[src/rtl/nram_mux_mp.sv]
// Small register-array RAM with one write port, two 1-cycle-latency read ports and a sequenced clear.
// Optional macro NRAM_BYPASS_EN: same-cycle write->read forwarding on matching addresses.
module nram_mux_mp #(
    parameter int WIDTH = 8,
    parameter int DEPTH = 4
) (
    input  logic                                  clk,
    input  logic                                  reset,
    input  logic                                  io_WE,
    input  logic [((DEPTH > 1) ? $clog2(DEPTH) : 1)-1:0] io_WADD,
    input  logic [WIDTH-1:0]                      io_D,
    input  logic                                  io_RE0,
    input  logic [((DEPTH > 1) ? $clog2(DEPTH) : 1)-1:0] io_RADD0,
    output logic [WIDTH-1:0]                      io_Q0,
    output logic                                  io_QV0,
    input  logic                                  io_RE1,
    input  logic [((DEPTH > 1) ? $clog2(DEPTH) : 1)-1:0] io_RADD1,
    output logic [WIDTH-1:0]                      io_Q1,
    output logic                                  io_QV1,
    input  logic                                  io_CLR,
    output logic                                  io_BUSY
);
    localparam int AW = (DEPTH > 1) ? $clog2(DEPTH) : 1;
    localparam logic [AW:0]   DEPTH_W = (AW+1)'(DEPTH);
    localparam logic [AW-1:0] LAST    = AW'(DEPTH - 1);

    typedef enum logic {
        IDLE  = 1'b0,
        CLEAR = 1'b1
    } state_t;

    state_t           state;
    logic [AW-1:0]    cnt;
    logic [WIDTH-1:0] mem [DEPTH];

    logic             wadd_ok, radd0_ok, radd1_ok;
    logic             wr_acc;
    logic             mem_we;
    logic [AW-1:0]    mem_addr;
    logic [WIDTH-1:0] mem_data;
    logic [WIDTH-1:0] rd0_data, rd1_data;

    assign wadd_ok  = {1'b0, io_WADD}  < DEPTH_W;
    assign radd0_ok = {1'b0, io_RADD0} < DEPTH_W;
    assign radd1_ok = {1'b0, io_RADD1} < DEPTH_W;

    // A clear request in IDLE wins over a simultaneous write.
    assign wr_acc   = (state == IDLE) && io_WE && !io_CLR && wadd_ok;

    assign mem_we   = wr_acc || (state == CLEAR);
    assign mem_addr = (state == CLEAR) ? cnt : io_WADD;
    assign mem_data = (state == CLEAR) ? '0 : io_D;

    always_comb begin
        rd0_data = '0;
        rd1_data = '0;
        if (radd0_ok) rd0_data = mem[io_RADD0];
        if (radd1_ok) rd1_data = mem[io_RADD1];
`ifdef NRAM_BYPASS_EN
        if (wr_acc && (io_WADD == io_RADD0)) rd0_data = io_D;
        if (wr_acc && (io_WADD == io_RADD1)) rd1_data = io_D;
`endif
    end

    // Array storage is intentionally left out of reset.
    always_ff @(posedge clk) begin
        if (mem_we) mem[mem_addr] <= mem_data;
    end

    always_ff @(posedge clk or negedge reset) begin
        if (!reset) begin
            state   <= IDLE;
            cnt     <= '0;
            io_Q0   <= '0;
            io_Q1   <= '0;
            io_QV0  <= 1'b0;
            io_QV1  <= 1'b0;
            io_BUSY <= 1'b0;
        end else begin
            io_QV0 <= 1'b0;
            io_QV1 <= 1'b0;
            case (state)
                IDLE: begin
                    if (io_RE0) begin
                        io_QV0 <= 1'b1;
                        io_Q0  <= rd0_data;
                    end
                    if (io_RE1) begin
                        io_QV1 <= 1'b1;
                        io_Q1  <= rd1_data;
                    end
                    if (io_CLR) begin
                        state   <= CLEAR;
                        cnt     <= '0;
                        io_BUSY <= 1'b1;
                    end
                end
                CLEAR: begin
                    if (cnt == LAST) begin
                        state   <= IDLE;
                        cnt     <= '0;
                        io_BUSY <= 1'b0;
                    end else begin
                        cnt <= cnt + 1'b1;
                    end
                end
                default: begin
                    state   <= IDLE;
                    cnt     <= '0;
                    io_BUSY <= 1'b0;
                end
            endcase
        end
    end
endmodule
[config.mk]
export PLATFORM = asap7
export DESIGN_NAME = nram_mux_mp
export DESIGN_NICKNAME = d
export VERILOG_FILES = /design/src/rtl/nram_mux_mp.sv
export SDC_FILE = /design/constraint.sdc
export NUM_CORES = 1
export LEC_CHECK = 0
export ABC_CLOCK_PERIOD_IN_PS = 272
export BUFFER_PORTS_ARGS = -buffer_cell BUFx2_ASAP7_75t_R
export CAP_MARGIN = 20
export CORE_MARGIN = 1.5
export CORE_UTILIZATION = 60
export CORNER = BC
export DETAILED_ROUTE_END_ITERATION = 12
export PLACE_DENSITY = 0.89
export SETUP_SLACK_MARGIN = 30.0
export SYNTH_ARGS = -nofsm -noshare
export SYNTH_HDL_FRONTEND = slang
export SYNTH_SLANG_ARGS = --single-unit
[constraint.sdc]
# times in ps, capacitances in fF
create_clock -name clk -period 272 [get_ports clk]
set_input_delay 13.6 -clock clk [delete_from_list [all_inputs] [get_ports clk]]
set_output_delay 13.6 -clock clk [all_outputs]
set_load 0.5 [all_outputs]
* Word level (Yosys, flattened, before mapping)
Memory sizes are Yosys's and may differ from the RTL's. A register that Yosys moved wholly into a read port is not among the register bits.
Cells that the tools add are included.
** Storage, ports and cells
- Latch bits :: 0
- Memories :: 1
- Logic and storage cells :: 37
- Bits of input ports :: 20
- Memory bits (read-only) :: 0
- Memory bits (writable) :: 32
- Output and inout port bits :: 19
- Bits in registers :: 6
** Memories
- mem :: words 4, width 8, rd ports 2, clocked after Yosys merged registers in 2, wr ports 1, line 34 : logic [WIDTH-1:0] mem [DEPTH];
** Cells by class
- Shift-type cells :: 0
- Equal/unequal tests :: 3
- Multiply operators :: 0
- Magnitude comparators :: 0
- $add $sub $neg :: 1
- Bitwise logic cells :: 1
- Reductions and logical operators :: 9
- Divide/modulo/power cells :: 0
- Multiplexer cells :: 17
** Operators by type and width (number)
- two-way mux 1 bit :: 10
- two-way mux 8 bit :: 1
- two-way mux 2 bit :: 3
- AND reduction 2 bit :: 3
- one-hot mux 1 bit (2 select lines) :: 2
- one-hot mux 2 bit (2 select lines) :: 1
- zero test 1 bit :: 3
- adder 2 x 1 -> 2 bit (second input constant) :: 1
- == test 2 bit (second input constant) :: 1
- logical AND 1 bit :: 2
- inequality test 2 x 1 -> 1 bit (second input constant) :: 1
- inequality test 2 bit (second input constant) :: 1
- logical OR 1 bit :: 1
- NOT 1 bit :: 1

* Longest topological paths before layout
Gate-level depths: netlist (run 1).
- Word-level depth :: 6
- Depth in mapped cells :: 6
- Depth with buffers taken out :: 4

* Worst setup path before layout (run 1)
Ideal clock, no wire load.
- Kind :: register to register
- Start point :: reg state
- End point :: mem mem[0][0]
- Clock period less this slack :: 157.2 ps
- Stages on the path, launching flop included :: 6
- Slack :: 114.8 ps
- Library setup time :: 15.1 ps
- Arrival :: 142.1 ps
- Required time :: 256.9 ps
- Buffers on the path :: 2
- Cell sequence :: DFFASRHQNx1 > BUFx6f > AND4x2 > BUFx6f > AND4x1 > AO21x2
** Between the ends
- Longest elaborated chain between the ends :: 6
- Elaborated cells between the ends (all ways) :: 8
- Those cells by class :: mux: 4; bitwise: 1; reduce/logical: 3
** Ends and longest elaborated chain
- start: declaration :: line 32 : state_t state;
- start signal: assignment :: line 72 : state <= IDLE;
- start signal: assignment :: line 93 : state <= CLEAR;
- start signal: assignment :: line 100 : state <= IDLE;
- NOT 1 bit (no line)
- logical AND 1 bit (2 in series) :: line 48 : assign wr_acc = (state == IDLE) && io_WE && !io_CLR && wadd_ok;
- logical OR 1 bit :: line 50 : assign mem_we = wr_acc || (state == CLEAR);
- two-way mux 1 bit :: line 67 : if (mem_we) mem[mem_addr] <= mem_data;
- two-way mux 1 bit (not written as such) :: line 67
- end: declaration :: line 34
Parallel ways exist; a longest one is shown, timed or not.

* Worst setup path after layout (run 1)
- Start point :: reg state
- End point :: mem mem[3][4]
Same word-level chain as after synthesis.

==> impl_metrics.py, run 1 <==
metrics = {
    "routing": {
        "wl_um": 715,
        "drc_errors": 0,
        "drt_iter0_markers": 101,
        "drt-m2-wl_um": 268,
        "wl_m3_um": 346,
        "viasPerCell": 6.90,
        "wl_per_cell_um": 1.69,
        "dr.pass1.iters": 4,
        "ant_nets": 0,
        "route.m4.wl_um": 78,
        "vias": 2913,
    },
    "clock_network": {
        "cts-htree-levels": 2,
        "cts_resized": 0,
        "clk_pin_slew_worst_paths_ps": 35,
        "cts_tree": "done",
        "cts-root-buf": "BUFx2",
        "numCtsBuffers": 5,
        "cts.sinks": 54,
        "insertion_delay_ps": 43,
        "clock_path_buffers": 2,
    },
    "yosys": {
        "synth_top_area_share_pct": 24.1,
        "netlist_area_um2": 38.8,
        "syn_inst": 290,
        "yosysWarnings": 1,
        "synth-seq-cells": 54,
        "synth.avg_cell_area_um2": 0.134,
        "synthDistinctLibCells": 26,
        "yosysTopAreaCell": "DFFHQNx1",
        "synth-seq-area-share_pct": 45.6,
        "synthArstFlopShare_pct": 40.7,
        "synth_common_cells": "INVx1 (56), DFFHQNx1 (32), AO21x1 (25)",
        "ys.flop_type": "DFFHQNx1",
        "yosysMostFrequentCell": "INVx1",
        "synth_area_leaders": "DFFHQNx1 (24%), DFFASRHQNx1 (22%), OA222x2 (7.2%), INVx1 (6.3%), AO21x1 (5.6%)",
    },
    "floorplanning": {
        "dieWidth_um": 11.0,
        "dieArea_um2": 122,
        "ioPinCount": 39,
        "coreArea_um2": 62.6,
        "initial_utilization_pct": 61.9,
        "rows": 29,
        "die_h_um": 11.0,
    },
    "final_layout": {
        "area_growth_pct": 16.0,
        "fin_nets": 383,
        "fillers": 300,
        "stdcell_count": 422,
        "drive_gt1_share_pct": 34.6,
        "utilization_pct": 71.8,
        "antenna_cells": 0,
    },
    "pwr": {
        "total_leakage_power_nw": 23.9,
        "fin_total_pwr_mw": 0.991,
        "peakVddDrop_uv": 5280,
        "power.density_nw_per_um2": 22100,
    },
    "grt": {
        "grt_max_degree": 34,
        "grt_pass1_vias": 2550,
        "overflow": 0,
        "track_usage_pct": 7.32,
        "grt_first_pass_wirelength_um": 1190,
    },
    "sta": {
        "finalSetupViolations": 0,
        "max_slew.worst_pin.slew_ps": 103,
        "report.final.slew_viol_count": 0,
        "finalCritPeriodShare_pct": 78.0,
        "min_period_ps": 212,
        "fmax_mhz": 4720,
        "slew_headroom_pct": 67.7,
        "clock_skew_ps": 4.61,
        "finalHoldViolCount": 0,
        "setup_tns_ps": 0,
        "hold_slack_ps": 3.28,
        "rsz0062_at_grt": "false",
    },
    "worst_setup_path": {
        "cp-start-kind": "register",
        "crit_type": "reg -> reg",
        "cp-end-kind": "register",
        "crit_required_ps": 305,
        "worstPathArrival_ps": 245,
        "crit_fanout": 33,
    },
    "worst_hold_path": {
        "min_path_type": "in -> reg",
    },
    "placement": {
        "globalplace.congestion": 0.561,
        "hpwl_um": 537,
        "dp_cells": 389,
        "port_buffers": 38,
    },
    "status": {
        "outcome": "finished clean",
    },
    "job": {
        "drv_cap": 0,
    },
}
[layout make-up]
cell class / instances / area, um^2 / share of cell area [%]
timing repair buffer: 64 / 4.68 / 10.4
tap: 58 / 1.69 / 3.76
inverter: 57 / 2.52 / 5.61
sequential: 54 / 17.7 / 39.3
tie: 22 / 0.962 / 2.14
clock buffer: 6 / 0.481 / 1.07
clock inverter: 2 / 0.160 / 0.357
multi-input combinational: 159 / 16.8 / 37.3
[critical path, cell delays in order, from the launching register on]
cell and delay, ps:
DFFASRHQNx1 82, BUFx3 42, OR2x2 24, AO21x1 25, AO32x1 24
[routing by layer]
metal | share of wire [%] | vias to the layer above | GRT usage (%)
M7 | 0 | - | 0
M2 | 37 | 1554 | 16.8
M3 | 48 | 203 | 14.8
M5 | 3.1 | 0 | 1.72
M1 | - | 1129 | -
M6 | 0 | 0 | 0
M4 | 11 | 27 | 2.22
[placed cells by master, fill, tap and decap left out, types with 17 or more instances in the layout]
cell         Yosys  layout
OA21x2          19      19
AND4x1          17      17
DFFASRHQNx1     22      22
DFFHQNx1        32      32
BUFx2           12      68
INVx1           56      56
NAND2x1         22      22
TIEHIx1          1      22
NOR2x1          18      18
AO21x1          25      25
[sequential cells by signal, summed over array words and instances (netlist names)]
signal	cells
mem	32
io_Q0	8
io_Q1	8
cnt	2
io_BUSY	1
io_QV0	1
io_QV1	1
state	1
[report_power, final]
part / leakage [nW] / internal (mW) / switching [mW]
sequential: 7.86 / 0.414 / 0.0476
clock: 0.419 / 0.0390 / 0.0964
combinational: 15.6 / 0.197 / 0.197
[cells by family after synthesis]
| kind of cell | synth area share (%) |
|---|---|
| buffers and inverters | 11.0 |
| other | 0.113 |
| AO/OA/AOI/OAI | 26.3 |
| flip-flops | 45.6 |
| AND/OR/NAND/NOR | 16.5 |
| XOR/XNOR | 0.414 |
[final timing paths]
kind,start,to,slack (ps),cells after the start
worst max-delay path,state$_DFF_PN0_,mem[3][4]$_DFFE_PP_,60,4
worst min-delay path,io_WADD[1],mem[2][3]$_DFFE_PP_,3,3
worst max register to register,state$_DFF_PN0_,mem[3][4]$_DFFE_PP_,60,4
worst min register to register,mem[3][2]$_DFFE_PP_,mem[3][2]$_DFFE_PP_,48,2
max in group asynchronous,reset,cnt[0]$_DFFE_PN0P_,243,4
min in group asynchronous,reset,io_Q0[7]$_DFFE_PN0P_,8,4
[what timing repair did]
item | CTS | global route
setup buffers | 0 | 0
hold endpoints to repair | 60 | 0
hold buffers | 25 | 0
[per-stage QoR]
| stage | setup slack, ps | area, um^2 |
|---|---|---|
| after floorplan | 115 | 39.7 |
| after global placement | 69.2 | 42.5 |
| after detailed placement | 64.7 | 42.5 |
| after CTS | 62.0 | 44.9 |
| after global routing | 52.9 | 44.9 |
| final | 60.0 | 44.9 |
Note: power is estimated with default switching activity, not from simulation.
==> run 2, diff against run 1 <==
Settings changed: ABC_CLOCK_PERIOD_IN_PS 272 to 210, CORE_UTILIZATION 60 to 58, PLACE_DENSITY 0.89 to 0.86.
Clock period 272 ps to 210 ps, I/O delays scaled along.
==> impl_metrics.py, run 2 (same netlist as run 1, synthesis figures left out) <==
metrics = {
    "status": {
        "outcome": "finished clean",
    },
    "floorplanning": {
        "dieArea_um2": 125,
        "dieWidth_um": 11.2,
        "ioPinCount": 39,
        "coreArea_um2": 63.8,
        "die_h_um": 11.2,
        "initial_utilization_pct": 60.7,
        "rows": 29,
    },
    "final_layout": {
        "layout_commonest_cell": "BUFx2",
        "antenna_cells": 0,
        "top_register": "mem",
        "largest_reg_flops": 32,
        "drive_gt1_share_pct": 35.5,
        "largest_registers": "mem (32), io_Q0 (8), io_Q1 (8)",
        "mostFrequentLayoutCells": "BUFx2 (70), INVx1 (56), DFFHQNx1 (32)",
        "stdcell_count": 427,
        "area_growth_pct": 16.9,
        "fin_nets": 388,
    },
    "worst_setup_path": {
        "crit_fanout": 14,
        "cp-end-kind": "register",
        "crit_type": "reg -> reg",
        "r2r_setup_slack_ps": 34,
        "crit_required_ps": 243,
        "cp-start-kind": "register",
        "worstPathArrival_ps": 208,
    },
    "pwr": {
        "total_leakage_power_nw": 24.2,
        "peakVddDrop_uv": 6810,
        "fin_total_pwr_mw": 1.29,
        "power.density_nw_per_um2": 28400,
    },
    "routing": {
        "ant_nets": 0,
        "wl_m3_um": 357,
        "wl_per_cell_um": 1.72,
        "drt-m2-wl_um": 274,
        "route.m4.wl_um": 80,
        "vias": 2903,
        "drt_iter0_markers": 139,
        "wl_um": 736,
        "dr.pass1.iters": 4,
        "viasPerCell": 6.80,
        "drc_errors": 0,
    },
    "worst_hold_path": {
        "min_path_type": "in -> reg",
    },
    "sta": {
        "max_slew.worst_pin.slew_ps": 106,
        "rsz0062_at_grt": "false",
        "slew_headroom_pct": 66.8,
        "min_period_ps": 176,
        "fmax_mhz": 5700,
        "finalSetupViolations": 0,
        "finalCritPeriodShare_pct": 83.6,
        "clock_skew_ps": 5.60,
        "setup_tns_ps": 0,
        "report.final.slew_viol_count": 0,
        "fin_ws_ps": 34.4,
        "finalHoldViolCount": 0,
    },
    "clock_network": {
        "cts-htree-levels": 2,
        "cts_tree": "done",
        "clk_pin_slew_worst_paths_ps": 36,
        "cts.sinks": 54,
        "cts-root-buf": "BUFx2",
        "insertion_delay_ps": 43,
        "numCtsBuffers": 5,
        "clock_path_buffers": 2,
    },
    "placement": {
        "dp_slack_ps": 21.1,
        "hpwl_um": 560,
        "dp_cells": 391,
        "port_buffers": 38,
        "globalplace.congestion": 0.563,
    },
    "grt": {
        "overflow": 0,
        "grt_first_pass_wirelength_um": 1200,
        "grt_pass1_vias": 2550,
        "track_usage_pct": 7.30,
        "grt_max_degree": 33,
    },
    "job": {
        "drv_cap": 0,
    },
}
## run 2: worst paths after layout
path	from	to	cells after the start
min in group asynchronous	reset	cnt[1]$_DFFE_PN0P_	4
worst max register to register	state$_DFF_PN0_	mem[3][7]$_DFFE_PP_	5
max in group asynchronous	reset	io_Q0[0]$_DFFE_PN0P_	4
worst min register to register	mem[3][4]$_DFFE_PP_	mem[3][4]$_DFFE_PP_	2
worst min-delay path	io_D[0]	mem[2][0]$_DFFE_PP_	4
worst max-delay path	state$_DFF_PN0_	mem[3][7]$_DFFE_PP_	5
## run 2: cell type report
type | instances | area, um^2
clock buffer | 6 | 0.437
clock inverter | 2 | 0.131
fill | 338 | 18.6
inverter | 57 | 2.52
multi-input combinational | 159 | 16.8
sequential | 54 | 17.7
tap | 58 | 1.69
tie | 22 | 0.962
timing repair buffer | 69 | 5.10
## run 2: per-stage QoR
stage,area [um^2],util [%],hold WS (ps)
6_report,45.3,70.9,1.66
5_1_grt,45.3,70.9,0.688
4_1_cts,45.3,70.9,0.830
3_5_place_dp,42.6,66.8,20.6
3_3_place_gp,42.6,66.8,20.0
2_1_floorplan,39.7,-,-6.40
## run 2: repair_timing
| action | CTS | global route |
|---|---|---|
| endpoints found under the setup margin | 48 | 0 |
| hold buffers | 26 | 0 |
| hold endpoints to repair | 60 | 0 |
| setup buffers | 2 | 0 |
| gates resized for setup | 0 | 0 |
## run 2: power breakdown
group / total, mW / leakage [nW] / switching, mW / internal, mW
Sequential: 0.587 / 7.86 / 0.0506 / 0.536
Clock: 0.163 / 0.342 / 0.119 / 0.0433
Combinational: 0.539 / 16.0 / 0.271 / 0.268
## run 2: metal layers
layer,track usage (%),vias up,part of all wire [%]
M6,0,0,0
M2,17.1,1527,37
M1,-,1139,-
M4,1.48,24,11
M3,14.5,213,49
M7,0,-,0
M5,2.40,0,3.1
## run 2: critical path, cell delays in order, from the launching register on
cell	delay, ps
DFFASRHQNx1	48
BUFx3	21
NAND2x2	10
OA21x2	32
AO21x1	28
AO32x1	23
==> run 3, diff against run 2 <==
Settings changed: ABC_CLOCK_PERIOD_IN_PS 210 to 180.
Clock period 210 ps to 180 ps, I/O delays scaled along.
==> impl_metrics.py, run 3 (same netlist as run 1, synthesis figures left out) <==
metrics = {
    "status": {
        "outcome": "finished clean",
    },
    "routing": {
        "drt_iter0_markers": 136,
        "wl_per_cell_um": 1.71,
        "dr.pass1.iters": 4,
        "drt-m2-wl_um": 276,
        "wl_m3_um": 372,
        "drc_errors": 0,
        "vias": 2926,
        "route.m4.wl_um": 70,
        "ant_nets": 0,
        "top_layer": "M5",
        "viasPerCell": 6.70,
        "wl_um": 748,
    },
    "placement": {
        "port_buffers": 38,
        "hpwl_um": 552,
        "dp_cells": 396,
        "globalplace.congestion": 0.550,
        "dp_slack_ps": 7.53,
    },
    "pwr": {
        "power.density_nw_per_um2": 33300,
        "peakVddDrop_uv": 8510,
        "total_leakage_power_nw": 26.0,
    },
    "worst_setup_path": {
        "startpoint": "state$_DFF_PN0_",
        "crit_end": "mem[1][7]$_DFFE_PP_",
        "crit_fanout": 8,
        "crit_required_ps": 212,
        "r2r_setup_slack_ps": 12,
        "r2r_start": "state$_DFF_PN0_",
        "crit_type": "reg -> reg",
        "cp-start-kind": "register",
        "cp-end-kind": "register",
        "cpMaxStageDelayCell": "DFFASRHQNx1",
        "max_stage_delay_ps": 51,
        "r2r_end": "mem[1][7]$_DFFE_PP_",
        "r2r.worst_path.cells": 5,
        "crit_chain": "BUFx6f > BUFx3 > AND4x1 > AND2x2 > AO32x1",
        "worstPathArrival_ps": 201,
    },
    "final_layout": {
        "stdcell_count": 437,
        "mostFrequentLayoutCells": "BUFx2 (72), INVx1 (56), DFFHQNx1 (32)",
        "fin_nets": 398,
        "layout_commonest_cell": "BUFx2",
        "largest_registers": "mem (32), io_Q0 (8), io_Q1 (8)",
        "area_growth_pct": 21.2,
        "largest_reg_flops": 32,
        "antenna_cells": 0,
        "drive_gt1_share_pct": 38.8,
        "top_register": "mem",
    },
    "clock_network": {
        "cts_tree": "done",
        "cts.sinks": 54,
        "numCtsBuffers": 5,
        "cts-root-buf": "BUFx2",
        "clk_pin_slew_worst_paths_ps": 35,
        "clock_path_buffers": 2,
        "insertion_delay_ps": 43,
        "cts-htree-levels": 2,
    },
    "grt": {
        "grt_max_degree": 33,
        "grt_first_pass_wirelength_um": 1230,
        "track_usage_pct": 7.52,
        "overflow": 0,
        "grt_pass1_vias": 2671,
    },
    "floorplanning": {
        "ioPinCount": 39,
        "dieWidth_um": 11.2,
        "initial_utilization_pct": 60.7,
        "rows": 29,
        "coreArea_um2": 63.8,
        "dieArea_um2": 125,
        "die_h_um": 11.2,
    },
    "sta": {
        "slew_headroom_pct": 76.6,
        "clock_skew_ps": 4.90,
        "max_slew.worst_pin.slew_ps": 74.8,
        "fmax_mhz": 5940,
        "fin_ws_ps": 11.7,
        "finalSetupViolations": 0,
        "finalCritPeriodShare_pct": 93.5,
        "report.final.slew_viol_count": 0,
        "setup_tns_ps": 0,
        "finalHoldViolCount": 0,
        "min_period_ps": 168,
        "rsz0062_at_grt": "true",
    },
    "job": {
        "drv_cap": 0,
    },
    "worst_hold_path": {
        "min_path_type": "in -> async",
    },
}
-- run 3: cell count changes in the layout (fill, tap and decap cells not counted), moves of 2 or more --
cell | before | now
BUFx2 | 70 | 72
NAND2x2 | 1 | 5
NAND2x1 | 22 | 18
AO21x1 | 25 | 23
BUFx6f | 0 | 8
AO21x2 | 9 | 11
BUFx4f | 0 | 2
-- run 3: worst min path at each step --
| stage | end | slack [ps] |
|---|---|---|
| 3_5_place_dp | state$_DFF_PN0_ | 19 |
| 5_1_grt | mem[0][3]$_DFFE_PP_ | 1 |
| 6_report | state$_DFF_PN0_ | 0.7 |
| 3_3_place_gp | cnt[1]$_DFFE_PN0P_ | 18 |
| 2_1_floorplan | cnt[0]$_DFFE_PN0P_ | -8 |
| 4_1_cts | mem[2][0]$_DFFE_PP_ | 1 |
-- run 3: final cells by class --
type                            count  area [um^2]
Clock buffer                        7        0.554
Clock inverter                      1       0.0875
Fill cell                         297         16.9
Inverter                           57         2.52
Multi-Input combinational cell    159         17.0
Sequential cell                    54         17.7
Tap cell                           58         1.69
Tie cell                           22        0.962
Timing Repair Buffer               79         6.44
-- run 3: routing by layer --
metal / vias up / GRT usage, %
M7: - / 0
M6: 0 / 0
M5: 0 / 2.50
M4: 29 / 1.52
M3: 188 / 15.7
M2: 1550 / 16.7
M1: 1159 / -
-- run 3: per-stage QoR --
stage / util, % / hold slack, ps / instance area [um^2] / total power [mW]
finish: 73.6 / 0.697 / 47.0 / 1.56
floorplan: - / -7.90 / 39.8 / 1.19
global placement: 68.1 / 18.4 / 43.4 / 1.32
detailed placement: 68.1 / 18.8 / 43.4 / 1.33
CTS: 73.6 / 1.25 / 47.0 / 1.56
global route: 73.6 / 1.24 / 47.0 / 1.61
-- run 3: critical path: cells and delay by family (launching register included) --
kind	cells	cell delay (ps)
flops	1	51
simple gates	2	49
buf+inv	2	36
compound gates	1	19
-- run 3: where the power goes --
group / switching (mW) / internal (mW)
Combinational: 0.328 / 0.348
Sequential: 0.0600 / 0.625
Clock: 0.141 / 0.0624
-- run 3: repair_timing --
item,CTS,global route
pin swaps,13,2
endpoints found under the setup margin,48,48
endpoints found under the hold margin,76,0
resized for setup,10,0
hold buffers,28,0
setup buffers,5,0
